**config.mk**
```make
export PLATFORM = ihp-sg13g2
export DESIGN_NAME = branch_predict_unit
export DESIGN_NICKNAME = d
export VERILOG_FILES = /design/src/rtl/lc3b_types.sv /design/src/rtl/sat_counter.sv /design/src/rtl/branch_predict_unit.sv
export SDC_FILE = /design/constraint.sdc
export NUM_CORES = 1
export LEC_CHECK = 0
export BUFFER_PORTS_ARGS = -buffer_cell sg13g2_buf_2
export CORE_MARGIN = 20
export CORE_UTILIZATION = 60
export CTS_CLUSTER_DIAMETER = 80
export DETAILED_ROUTE_END_ITERATION = 10
export GPL_ROUTABILITY_DRIVEN = 0
export GPL_TIMING_DRIVEN = 1
export PLACE_DENSITY = 0.81
export SYNTH_ARGS = -nofsm -noshare
export SYNTH_HDL_FRONTEND = slang
export SYNTH_SLANG_ARGS = --single-unit
```
**constraint.sdc**
```tcl
create_clock -name clk -period 5.3 [get_ports clk]
set_input_delay 0.795 -clock clk [delete_from_list [all_inputs] [get_ports clk]]
set_output_delay 0.795 -clock clk [all_outputs]
set_load 0.01 [all_outputs]
```
**src/rtl/lc3b_types.sv**
```systemverilog
// Shared LC-3b pipeline types used by the branch predictor.
package lc3b_types;

   // Why the resolve stage squashed the younger instructions.
   typedef enum logic [1:0] {
      RR_NONE   = 2'd0,
      RR_DIR    = 2'd1,
      RR_TARGET = 2'd2
   } redirect_reason_e;

endpackage

```
**src/rtl/sat_counter.sv**
```systemverilog
// Saturating up/down counter with optional parallel load; load wins over inc/dec.
module sat_counter #(
   parameter int           W       = 2,
   parameter logic [W-1:0] RST_VAL = '0
) (
   input  logic         clk,
   input  logic         rst_n,
   input  logic         load,
   input  logic [W-1:0] load_val,
   input  logic         inc,
   input  logic         dec,
   output logic [W-1:0] value
);

   always_ff @(posedge clk or negedge rst_n) begin
      if (!rst_n)               value <= RST_VAL;
      else if (load)            value <= load_val;
      else if (inc && !(&value)) value <= value + W'(1);
      else if (dec && (|value))  value <= value - W'(1);
   end

endmodule

```
**src/rtl/branch_predict_unit.sv**
```systemverilog
// Direct-mapped dynamic branch predictor with WB-stage mispredict resolution,
// table training and saturating branch/mispredict statistics.
module branch_predict_unit
   import lc3b_types::*;
#(
   parameter int INDEX_BITS = 4,
   parameter int CNT_BITS   = 2,
   parameter int STAT_BITS  = 16
) (
   input  logic                 clk,
   input  logic                 rst_n,
   input  logic                 predict_en,
   input  logic [15:0]          fetch_pc,
   output logic                 predict_taken,
   output logic [15:0]          predict_target,
   input  logic                 resolve_valid,
   input  logic [15:0]          resolve_pc,
   input  logic [15:0]          resolve_pc_plus2,
   input  logic                 resolve_pred_taken,
   input  logic [15:0]          resolve_pred_target,
   input  logic                 resolve_taken,
   input  logic [15:0]          resolve_target,
   output logic                 flush_all,
   output logic [15:0]          redirect_pc,
   output logic [STAT_BITS-1:0] branch_count,
   output logic [STAT_BITS-1:0] mispredict_count
);

   localparam int                  TAG_BITS = 15 - INDEX_BITS;
   localparam int                  ENTRIES  = 1 << INDEX_BITS;
   localparam logic [CNT_BITS-1:0] WEAK_T   = CNT_BITS'(1) << (CNT_BITS - 1);
   localparam logic [CNT_BITS-1:0] WEAK_NT  = WEAK_T - CNT_BITS'(1);

   typedef struct packed {
      logic                valid;
      logic [TAG_BITS-1:0] tag;
      logic [CNT_BITS-1:0] cnt;
      logic [15:0]         target;
   } bpu_entry_t;

   logic [ENTRIES-1:0]                valid;
   logic [ENTRIES-1:0][TAG_BITS-1:0]  tags;
   logic [ENTRIES-1:0][CNT_BITS-1:0]  cnts;
   logic [ENTRIES-1:0][15:0]          targets;

   logic [INDEX_BITS-1:0] f_idx, r_idx;
   logic [TAG_BITS-1:0]   f_tag, r_tag;
   bpu_entry_t            f_ent, r_ent;
   logic                  f_hit, r_hit;
   redirect_reason_e      reason;

   assign f_idx = fetch_pc[INDEX_BITS:1];
   assign f_tag = fetch_pc[15:INDEX_BITS+1];
   assign r_idx = resolve_pc[INDEX_BITS:1];
   assign r_tag = resolve_pc[15:INDEX_BITS+1];

   assign f_ent = '{valid: valid[f_idx], tag: tags[f_idx], cnt: cnts[f_idx], target: targets[f_idx]};
   assign r_ent = '{valid: valid[r_idx], tag: tags[r_idx], cnt: cnts[r_idx], target: targets[r_idx]};
   assign f_hit = f_ent.valid && (f_ent.tag == f_tag);
   assign r_hit = r_ent.valid && (r_ent.tag == r_tag);

   // Prediction sees pre-edge table contents; same-cycle training lands next cycle.
   assign predict_taken  = predict_en && f_hit && f_ent.cnt[CNT_BITS-1];
   assign predict_target = f_hit ? f_ent.target : 16'h0000;

   always_comb begin
      reason = RR_NONE;
      if (resolve_valid) begin
         if (resolve_pred_taken != resolve_taken)
            reason = RR_DIR;
         else if (resolve_taken && (resolve_pred_target != resolve_target))
            reason = RR_TARGET;
      end
   end

   assign flush_all   = (reason != RR_NONE);
   assign redirect_pc = (flush_all && resolve_taken) ? resolve_target : resolve_pc_plus2;

   // Taken resolves either refresh a hit's target or allocate over the slot.
   always_ff @(posedge clk or negedge rst_n) begin
      if (!rst_n) begin
         valid   <= '0;
         tags    <= '0;
         targets <= '0;
      end else if (resolve_valid && resolve_taken) begin
         valid[r_idx]   <= 1'b1;
         tags[r_idx]    <= r_tag;
         targets[r_idx] <= resolve_target;
      end
   end

   for (genvar i = 0; i < ENTRIES; i++) begin : g_ent
      logic we;
      assign we = resolve_valid && (r_idx == INDEX_BITS'(i));
      sat_counter #(.W(CNT_BITS), .RST_VAL(WEAK_NT)) u_cnt (
         .clk      (clk),
         .rst_n    (rst_n),
         .load     (we && !r_hit && resolve_taken),
         .load_val (WEAK_T),
         .inc      (we && r_hit && resolve_taken),
         .dec      (we && r_hit && !resolve_taken),
         .value    (cnts[i])
      );
   end

   sat_counter #(.W(STAT_BITS)) u_branch_cnt (
      .clk      (clk),
      .rst_n    (rst_n),
      .load     (1'b0),
      .load_val ('0),
      .inc      (resolve_valid),
      .dec      (1'b0),
      .value    (branch_count)
   );

   sat_counter #(.W(STAT_BITS)) u_mispred_cnt (
      .clk      (clk),
      .rst_n    (rst_n),
      .load     (1'b0),
      .load_val ('0),
      .inc      (flush_all),
      .dec      (1'b0),
      .value    (mispredict_count)
   );

   // Instructions are halfword aligned, so pc[0] never selects anything.
   logic pc_lsb_unused;
   assign pc_lsb_unused = fetch_pc[0] ^ resolve_pc[0];

endmodule

```
==> metrics.csv, run 1 <==
metric,value,unit
r2r_start,tags[166],
die_area,104000,um2
synth_area_leaders,"dfrbpq_1 52%, mux2_1 20%, mux4_1 14%",
p_switching,2.105,mW
routed_wl,96100,um
fin_skew,0.008896,ns
p_int,9.692,mW
clkLatencyLatePin,0.32,ns
tap_cells,0,
core,78950,um2
grt_pass1_wl,142000,um
period_needed,4.172,ns
r2r_end,g_ent[0].u_cnt.value[0],
design_area,53630,um2
crit_path_start_kind,input port,
start_util,60.62,%
cp_slowest_stage_delay,0.39,ns
fillers,3122,
clock_sinks,512,
finalSetupTns,0,ns
vias,16750,
pre_cts_ws,1.110,ns
outcome,finished with violations,
vias_per_cell,7.625,
cts_buffers,82,
path_max_fanout,8,
drt_iter0_drc,984,
finalHoldViolCount,0,
hold_class,register to register,
syn_inst,1868,
clkPwrFrac,33.0,%
setup_slack,1.128,ns
port_buffers,149,
slowest_stage,buf_1,
rows,74,
route.detailed.drc,0,
dp_hpwl,69220,um
worstPathArrival,3.38,ns
antenna_found_initial,0,
syn_area_per_cell,25.62,um2
cts_tree,done,
pwr-share-seq,55.6,%
reg2regPathDepth,12,
rsz0062_at_grt,false,
cts.hold.buffers_added,0,
diodes,0,
hold_depth,1,
cts_setup_buffers,0,
period_share,78.71,%
grt_max_degree,17,
max_freq,0.2397,GHz
root_buffer,buf_16,
tightestPinTransition,0.8282,ns
ant_nets,0,
drv_cap,0,
post-synth-top-count-cell,mux2_1,
synth_ff_type,dfrbpq_1,
hp-start,u_mispred_cnt.value[1],
grtUsageTotal,11.86,%
path_clk_slew,0.02,ns
yosys.area.top_type_share,52.41,%
die_x,322.4,um
netSwitchingFraction,17.84,%
violations,max-fanout violations,
synth_common_cells,"532 x mux2_1, 512 x dfrbpq_1, 174 x mux4_1",
syn2layout_area_growth,12.07,%
ys_seq_elements,512,
crit_type,input port to output pin,
slew_violations,0,
cp_cell_sequence,"buf_2, buf_2, buf_2, buf_1, buf_1, buf_1, buf_1, mux4_1, mux4_1, nor2b_1, buf_2",
htree_levels,4,
synth-seq-area-share,52.41,%
worstPathRequired,4.51,ns
die_h,322.4,um
drv_fanout,1,
fin_nets,2265,
io_pins,152,
critPathLaunch,fetch_pc[3],
drive_gt1_share,12.02,%
hold_end,u_mispred_cnt.value[1],
p_per_area,220.0,nW/um2
syn_nets,1954,
yosys_warnings,1,
setup_viol,0,
pwr-share-comb,11.3,%
syn_area,47850,um2
regArea,25080,um2
first_global_vias,17630,
ff2ff_setup_slack,2.78,ns
peakVddDrop,2.784,mV
multi_input_comb_area,20430,um2
dr.pass1.iters,5,
cts-resized-gates,0,
overflow,0,
slew-limit-headroom,66.97,%
drt-wirelength-per-cell,43.76,um
post_dp_cell_area,49200,um2
crit_path_end_kind,output pin,
clockBufferDepth,3,
yosysTopAreaCell,dfrbpq_1,
ys_types,32,
p_leak,2058,nW
[flip-flops by register name (all words and copies together) (netlist names)]
signal,cells
g_ent.u_cnt.value,32
targets,256
u_mispred_cnt.value,16
u_branch_cnt.value,16
valid,16
tags,176
[worst max-delay path, delay by kind of cell]
family                 cells  cell delay (ns)
buffers and inverters      8             1.90
AND/OR/NAND/NOR            1             0.09
multiplexers               2             0.57
[cell families (layout without fill, tap and decap cells)]
group           after synthesis  after routing  share of synthesized area, %
buf+inv                     248            576                         4.895
simple gates                228            228                         4.315
flops                       512            512                         52.41
xor+xnor                     74             74                         2.245
compound gates              100            100                         2.107
mux                         706            706                         34.02
[cell usage in the layout, fill, tap and decap left out, types with 34 or more instances in the layout]
master,Yosys,layout
o21ai_1,40,40
buf_2,76,158
dfrbpq_1,512,512
mux4_1,174,174
mux2_1,532,532
nor2_1,42,42
buf_16,3,97
xnor2_1,52,52
a21oi_1,34,34
buf_1,114,292
[per-layer routing]
layer	up-vias	wire length [um]	part of all wire, %	global-route usage (%)
Metal2	8269	51730	54	30.14
Metal5	-	88	0.092	0
Metal3	397	41740	43	18.30
Metal4	12	2545	2.6	0.2388
Metal1	8067	-	-	-
[area by class of cell]
| class | count | area share [%] |
|---|---|---|
| flip-flops and latches | 512 | 46.77 |
| multi-input cells | 1108 | 38.09 |
| clock buffers | 97 | 8.204 |
| repair buffers | 450 | 6.624 |
| inverters | 25 | 0.2537 |
| clock inverters | 4 | 0.05413 |
[worst max path at each step]
stage	to	slack (ns)	cells past startpoint
2_1_floorplan	predict_target[10]	2.35	10
3_3_place_gp	predict_target[8]	1.14	11
3_5_place_dp	predict_target[8]	1.11	11
4_1_cts	predict_target[8]	1.11	11
5_1_grt	predict_target[5]	0.98	13
6_report	predict_target[8]	1.13	11
[power by group through the flow]
stage	Combinational (mW)	Clock, mW	Sequential, mW
after CTS	1.33	3.89	6.56
after detailed placement	1.31	0	6.58
final	1.34	3.90	6.56
after floorplan	1.03	0	6.45
after global placement	1.27	0	6.55
after global routing	1.43	4.03	6.62
[stage by stage]
| step | power (mW) | util [%] | hold slack, ns | std cells |
|---|---|---|---|---|
| finish | 11.80 | 67.93 | 0.2890 | 2196 |
| global route | 12.07 | 67.93 | 0.3051 | 2196 |
| CTS | 11.78 | 67.93 | 0.2925 | 2196 |
| detailed placement | 7.899 | 62.32 | 0.2858 | 2095 |
| global placement | 7.827 | 62.32 | 0.2809 | 2095 |
| floorplan | 7.486 | - | 0.2726 | 1868 |
Note: power is estimated with default switching activity, not from simulation.
==> run 2, diff against run 1 <==
==> constraint.sdc (replaced) <==
create_clock -name clk -period 4 [get_ports clk]
set_input_delay 0.6 -clock clk [delete_from_list [all_inputs] [get_ports clk]]
set_output_delay 0.6 -clock clk [all_outputs]
set_load 0.01 [all_outputs]
==> metrics.csv, run 2 (synthesized netlist as in run 1, its figures left out) <==
metric,value,unit,change
outcome,finished with violations,,unchanged
violations,max-fanout violations,,unchanged
routed_wl,94260,um,"was 96,100 um"
ant_nets,0,,unchanged
worstPathArrival,2.91,ns,was 3.38 ns
path_clk_slew,0.02,ns,about the same
cts_buffers,82,,unchanged
drt_iter0_drc,852,,was 984
wl_metal4,2824,um,was 2545 um
die_area,104000,um2,unchanged
worstSetupEndpoint,predict_target[2],,was predict_target[8]
crit_path_start_kind,input port,,unchanged
pre_cts_ws,0.5263,ns,was 1.110 ns
route.detailed.drc,0,,unchanged
root_buffer,buf_16,,unchanged
hold_depth,1,,unchanged
p_per_area,290.8,nW/um2,was 220.0 nW/um2
final_cell_count_no_fill,2202,,"was 2,196"
tightestPinTransition,0.7554,ns,was 0.8282 ns
tap_cells,0,,unchanged
dp_hpwl,69090,um,"was 69,220 um"
cts_setup_buffers,0,,unchanged
critPathLaunch,fetch_pc[3],,unchanged
drive_gt1_share,12.62,%,was 12.02%
start_util,60.62,%,unchanged
p_leak,2049,nW,was 2058 nW
setup_slack,0.4905,ns,was 1.128 ns
finalHoldViolCount,0,,unchanged
max_freq,0.2849,GHz,
peakVddDrop,4.623,mV,was 2.784 mV
setup_viol,0,,unchanged
clockBufferDepth,3,,unchanged
worstPathRequired,3.40,ns,was 4.51 ns
final_common_cell,mux2_1,,unchanged
clock_sinks,512,,unchanged
ff2ff_setup_slack,1.63,ns,was 2.78 ns
metal2_length,49540,um,"was 51,730 um"
rsz0062_at_grt,false,,unchanged
diodes,0,,unchanged
r2r_start,tags[144],,was tags[166]
hold_class,register to register,,unchanged
path_max_fanout,8,,unchanged
overflow,0,,unchanged
drv_cap,0,,unchanged
htree_levels,4,,unchanged
slew-limit-headroom,69.87,%,was 66.97%
grt_max_degree,17,,unchanged
period_share,87.74,%,
finalSetupTns,0,ns,unchanged
reg2regPathDepth,10,,was 12
layout_common_cells,"532 x mux2_1, 512 x dfrbpq_1, 286 x buf_1",,"was 532 x mux2_1, 512 x dfrbpq_1, 292 x buf_1"
r2r_end,g_ent[5].u_cnt.value[0],,was g_ent[0].u_cnt.value[0]
drv_fanout,1,,unchanged
io_pins,152,,unchanged
largest_reg_flops,256,,unchanged
core,78950,um2,unchanged
whs,0.2933,ns,was 0.2890 ns
wl_metal3,41820,um,"was 41,740 um"
port_buffers,149,,unchanged
grt_pass1_wl,140200,um,"was 142,000 um"
crit_type,input port to output pin,,unchanged
clkLatencyLatePin,0.32,ns,about the same
rows,74,,unchanged
slew_violations,0,,unchanged
fin_util,68.13,%,was 67.93%
drt-wirelength-per-cell,42.80,um,was 43.76 um
fin_nets,2273,,"was 2,265"
syn2layout_area_growth,12.40,%,was 12.07%
vias,16780,,"was 16,750"
cts-resized-gates,0,,unchanged
dr.pass1.iters,6,,was 5
die_h,322.4,um,unchanged
antenna_found_initial,0,,unchanged
cts.hold.buffers_added,0,,unchanged
fin_skew,0.008384,ns,was 0.008896 ns
placed_cells,2103,,"was 2,095"
cts_tree,done,,unchanged
first_global_vias,17670,,"was 17,630"
period_needed,3.509,ns,
reg.largest.list,"targets x256, tags x176, g_ent.u_cnt.value x32",,unchanged
largest_register,targets,,unchanged
crit_path_end_kind,output pin,,unchanged
die_x,322.4,um,unchanged
vias_per_cell,7.618,,was 7.625
grtUsageTotal,11.65,%,was 11.86%
==> run 2: how the worst min path moves through the flow <==
stage	from	to	slack [ns]
after floorplan	valid[0]	valid[0]	0.27
after global placement	u_mispred_cnt.value[12]	u_mispred_cnt.value[12]	0.28
after detailed placement	u_branch_cnt.value[11]	u_branch_cnt.value[11]	0.29
after CTS	u_branch_cnt.value[5]	u_branch_cnt.value[5]	0.29
after global routing	u_branch_cnt.value[5]	u_branch_cnt.value[5]	0.30
final	u_mispred_cnt.value[1]	u_mispred_cnt.value[1]	0.29
==> run 2: metal layers <==
metal   part of all wire, %  up-vias  GRT usage (%)
Metal4                  3.0        8         0.1770
Metal5                0.077        -              0
Metal1                    -     8070              -
Metal3                   44      438          18.72
Metal2                   53     8259          28.70
==> run 2: through the flow <==
stage	power, mW	area, um2
floorplan	9.919	47850
detailed placement	10.47	49340
global placement	10.37	49340
global route	16.01	53790
CTS	15.61	53790
finish	15.64	53790
==> run 2: area by class of cell <==
| type | count | area (um2) |
|---|---|---|
| repair buffers | 458 | 3687 |
| inverters | 25 | 136.1 |
| fillers | 3122 | 25160 |
| multi-input cells | 1108 | 20430 |
| clock inverters | 1 | 7.258 |
| clock buffers | 98 | 4445 |
| flip-flops and latches | 512 | 25080 |
==> run 2: report_power, final <==
group / internal (mW) / total (mW) / switching (mW)
combinational: 1.10 / 1.77 / 0.666
sequential: 8.22 / 8.70 / 0.471
clock: 3.55 / 5.18 / 1.63
total: 12.9 / 15.6 / 2.76
==> run 2: worst max-delay path, stage by stage <==
cell     delay [ns]
buf_2          0.18
buf_2          0.22
buf_2          0.22
buf_1          0.16
mux4_1         0.15
mux4_1         0.23
nand4_1        0.23
or3_1          0.39
buf_1          0.29
nor2b_1        0.12
buf_2          0.11
==> run 3, diff against run 2 <==
--- a/config.mk
+++ b/config.mk
@@ -6,6 +6,7 @@
 export NUM_CORES = 1
 export LEC_CHECK = 0
 export BUFFER_PORTS_ARGS = -buffer_cell sg13g2_buf_2
+export CORE_ASPECT_RATIO = 1.5
 export CORE_MARGIN = 20
 export CORE_UTILIZATION = 60
 export CTS_CLUSTER_DIAMETER = 80
==> metrics.csv, run 3 (synthesized netlist as in run 1, its figures left out) <==
metric,value,unit,change
slowest_stage,buf_1,,was or3_1
grt_pass1_wl,143600,um,"was 140,200 um"
crit_path_start_kind,input port,,unchanged
p_per_area,281.2,nW/um2,was 290.8 nW/um2
path_clk_slew,0.02,ns,about the same
finalHoldViolCount,0,,unchanged
outcome,finished with violations,,unchanged
die_h,385.9,um,was 322.4 um
final_common_cell,mux2_1,,unchanged
io_pins,152,,unchanged
tightestPinTransition,0.7535,ns,was 0.7554 ns
route.detailed.drc,0,,unchanged
port_buffers,149,,unchanged
wl_metal3,40770,um,"was 41,820 um"
grtUsageTotal,11.96,%,was 11.65%
period_share,85.58,%,was 87.74%
dp_hpwl,72060,um,"was 69,090 um"
worstPathRequired,3.40,ns,about the same
metal2_length,52060,um,"was 49,540 um"
hold_depth,1,,unchanged
diodes,0,,unchanged
slew_violations,0,,unchanged
final_cell_count_no_fill,2197,,"was 2,202"
wl_metal4,3521,um,was 2824 um
largest_reg_flops,256,,unchanged
drt_iter0_drc,1125,,was 852
crit_family,buffers and inverters,,unchanged
cts_setup_buffers,0,,unchanged
ant_nets,0,,unchanged
first_global_vias,17690,,"was 17,670"
max_freq,0.2921,GHz,was 0.2849 GHz
fillers,3199,,"was 3,122"
whs,0.2883,ns,was 0.2933 ns
core,78380,um2,"was 78,950 um2"
reg2regPathDepth,10,,unchanged
tap_cells,0,,unchanged
fin_skew,0.01011,ns,was 0.008384 ns
cp_slowest_stage_delay,0.39,ns,about the same
clockBufferDepth,3,,unchanged
routed_wl,96370,um,"was 94,260 um"
drt-wirelength-per-cell,43.87,um,was 42.80 um
die_area,104400,um2,"was 104,000 um2"
p_leak,2020,nW,was 2049 nW
start_util,61.05,%,was 60.62%
path_max_fanout,8,,unchanged
cts_tree,done,,unchanged
crit_type,input port to output pin,,unchanged
worstPathArrival,2.82,ns,was 2.91 ns
cts_buffers,81,,was 82
crit_buf_inv,7,,was 6
cpMostUsedCell,buf_2,,unchanged
cp_cell_sequence,"buf_2, buf_8, buf_1, buf_2, buf_2, buf_1, mux4_1, mux4_1, nor2b_1, buf_2",,"was buf_2, buf_2, buf_2, buf_1, mux4_1, mux4_1, nand4_1, or3_1, buf_1, nor2b_1, buf_2"
drv_fanout,1,,unchanged
pre_cts_ws,0.5858,ns,was 0.5263 ns
layout_common_cells,"532 x mux2_1, 512 x dfrbpq_1, 309 x buf_1",,"was 532 x mux2_1, 512 x dfrbpq_1, 286 x buf_1"
syn2layout_area_growth,10.91,%,was 12.40%
finalSetupTns,0,ns,unchanged
rsz0062_at_grt,false,,unchanged
setup_viol,0,,unchanged
largest_register,targets,,unchanged
period_needed,3.423,ns,was 3.509 ns
clkLatencyLatePin,0.32,ns,about the same
peakVddDrop,4.111,mV,was 4.623 mV
placed_cells,2116,,"was 2,103"
dr.pass1.iters,5,,was 6
slew-limit-headroom,69.95,%,was 69.87%
clock_sinks,512,,unchanged
fin_nets,2285,,"was 2,273"
rows,90,,was 74
drv_cap,0,,unchanged
overflow,0,,unchanged
cp.depth,10,,was 11
vias,16920,,"was 16,780"
drive_gt1_share,11.38,%,was 12.62%
htree_levels,4,,unchanged
vias_per_cell,7.702,,was 7.618
die_x,270.6,um,was 322.4 um
cts.hold.buffers_added,0,,unchanged
cts-resized-gates,0,,unchanged
antenna_found_initial,0,,unchanged
setup_slack,0.5770,ns,was 0.4905 ns
reg.largest.list,"targets x256, tags x176, g_ent.u_cnt.value x32",,unchanged
root_buffer,buf_16,,unchanged
violations,max-fanout violations,,unchanged
crit_path_end_kind,output pin,,unchanged
hold_class,register to register,,unchanged
grt_max_degree,17,,unchanged
==> run 3: layout make-up <==
type | count | area [um2] | area share, %
Clock buffer | 81 | 3674 | 6.923
Inverter | 25 | 136.1 | 0.2564
Timing Repair Buffer | 471 | 3752 | 7.070
Multi-Input combinational cell | 1108 | 20430 | 38.49
Sequential cell | 512 | 25080 | 47.26
==> run 3: worst reg2reg max path, stage by stage (launching register included) <==
cell      delay, ns
dfrbpq_1       0.19
mux2_1         0.13
mux4_1         0.20
xnor2_1        0.12
nand2_1        0.38
mux2_1         0.27
nor4_2         0.38
buf_1          0.23
buf_1          0.13
and2_1         0.10
a21oi_1        0.04
==> run 3: stage by stage <==
| step | total power [mW] | area [um2] | util (%) |
|---|---|---|---|
| after floorplan | 9.919 | 47850 | - |
| after global placement | 10.39 | 49400 | 63.03 |
| after detailed placement | 10.49 | 49400 | 63.03 |
| after CTS | 14.91 | 53070 | 67.71 |
| after global routing | 15.30 | 53070 | 67.71 |
| final | 14.92 | 53070 | 67.71 |
==> run 3: routing by layer <==
metal   vias to the layer above  global-route usage [%]  part of all wire (%)
Metal5                        -                       0                 0.018
Metal4                        4                  0.3040                   3.7
Metal3                      489                   17.85                    42
Metal2                     8329                   31.09                    54
Metal1                     8099                       -                     -
==> run 3: final timing paths <==
kind | startpoint | end | slack [ns]
max in group asynchronous | rst_n | targets[178] | 2.19
setup / recovery | fetch_pc[3] | predict_target[1] | 0.58
min in group asynchronous | rst_n | u_branch_cnt.value[9] | 0.68
setup reg to reg | tags[122] | g_ent[7].u_cnt.value[0] | 1.71
hold reg to reg | u_mispred_cnt.value[12] | u_mispred_cnt.value[12] | 0.29
hold / removal | u_mispred_cnt.value[12] | u_mispred_cnt.value[12] | 0.29
==> run 3: power by group <==
| group | internal [mW] | switching (mW) |
|---|---|---|
| Sequential | 8.23 | 0.482 |
| Clock | 2.94 | 1.50 |
| Combinational | 1.10 | 0.675 |
| Total | 12.3 | 2.66 |
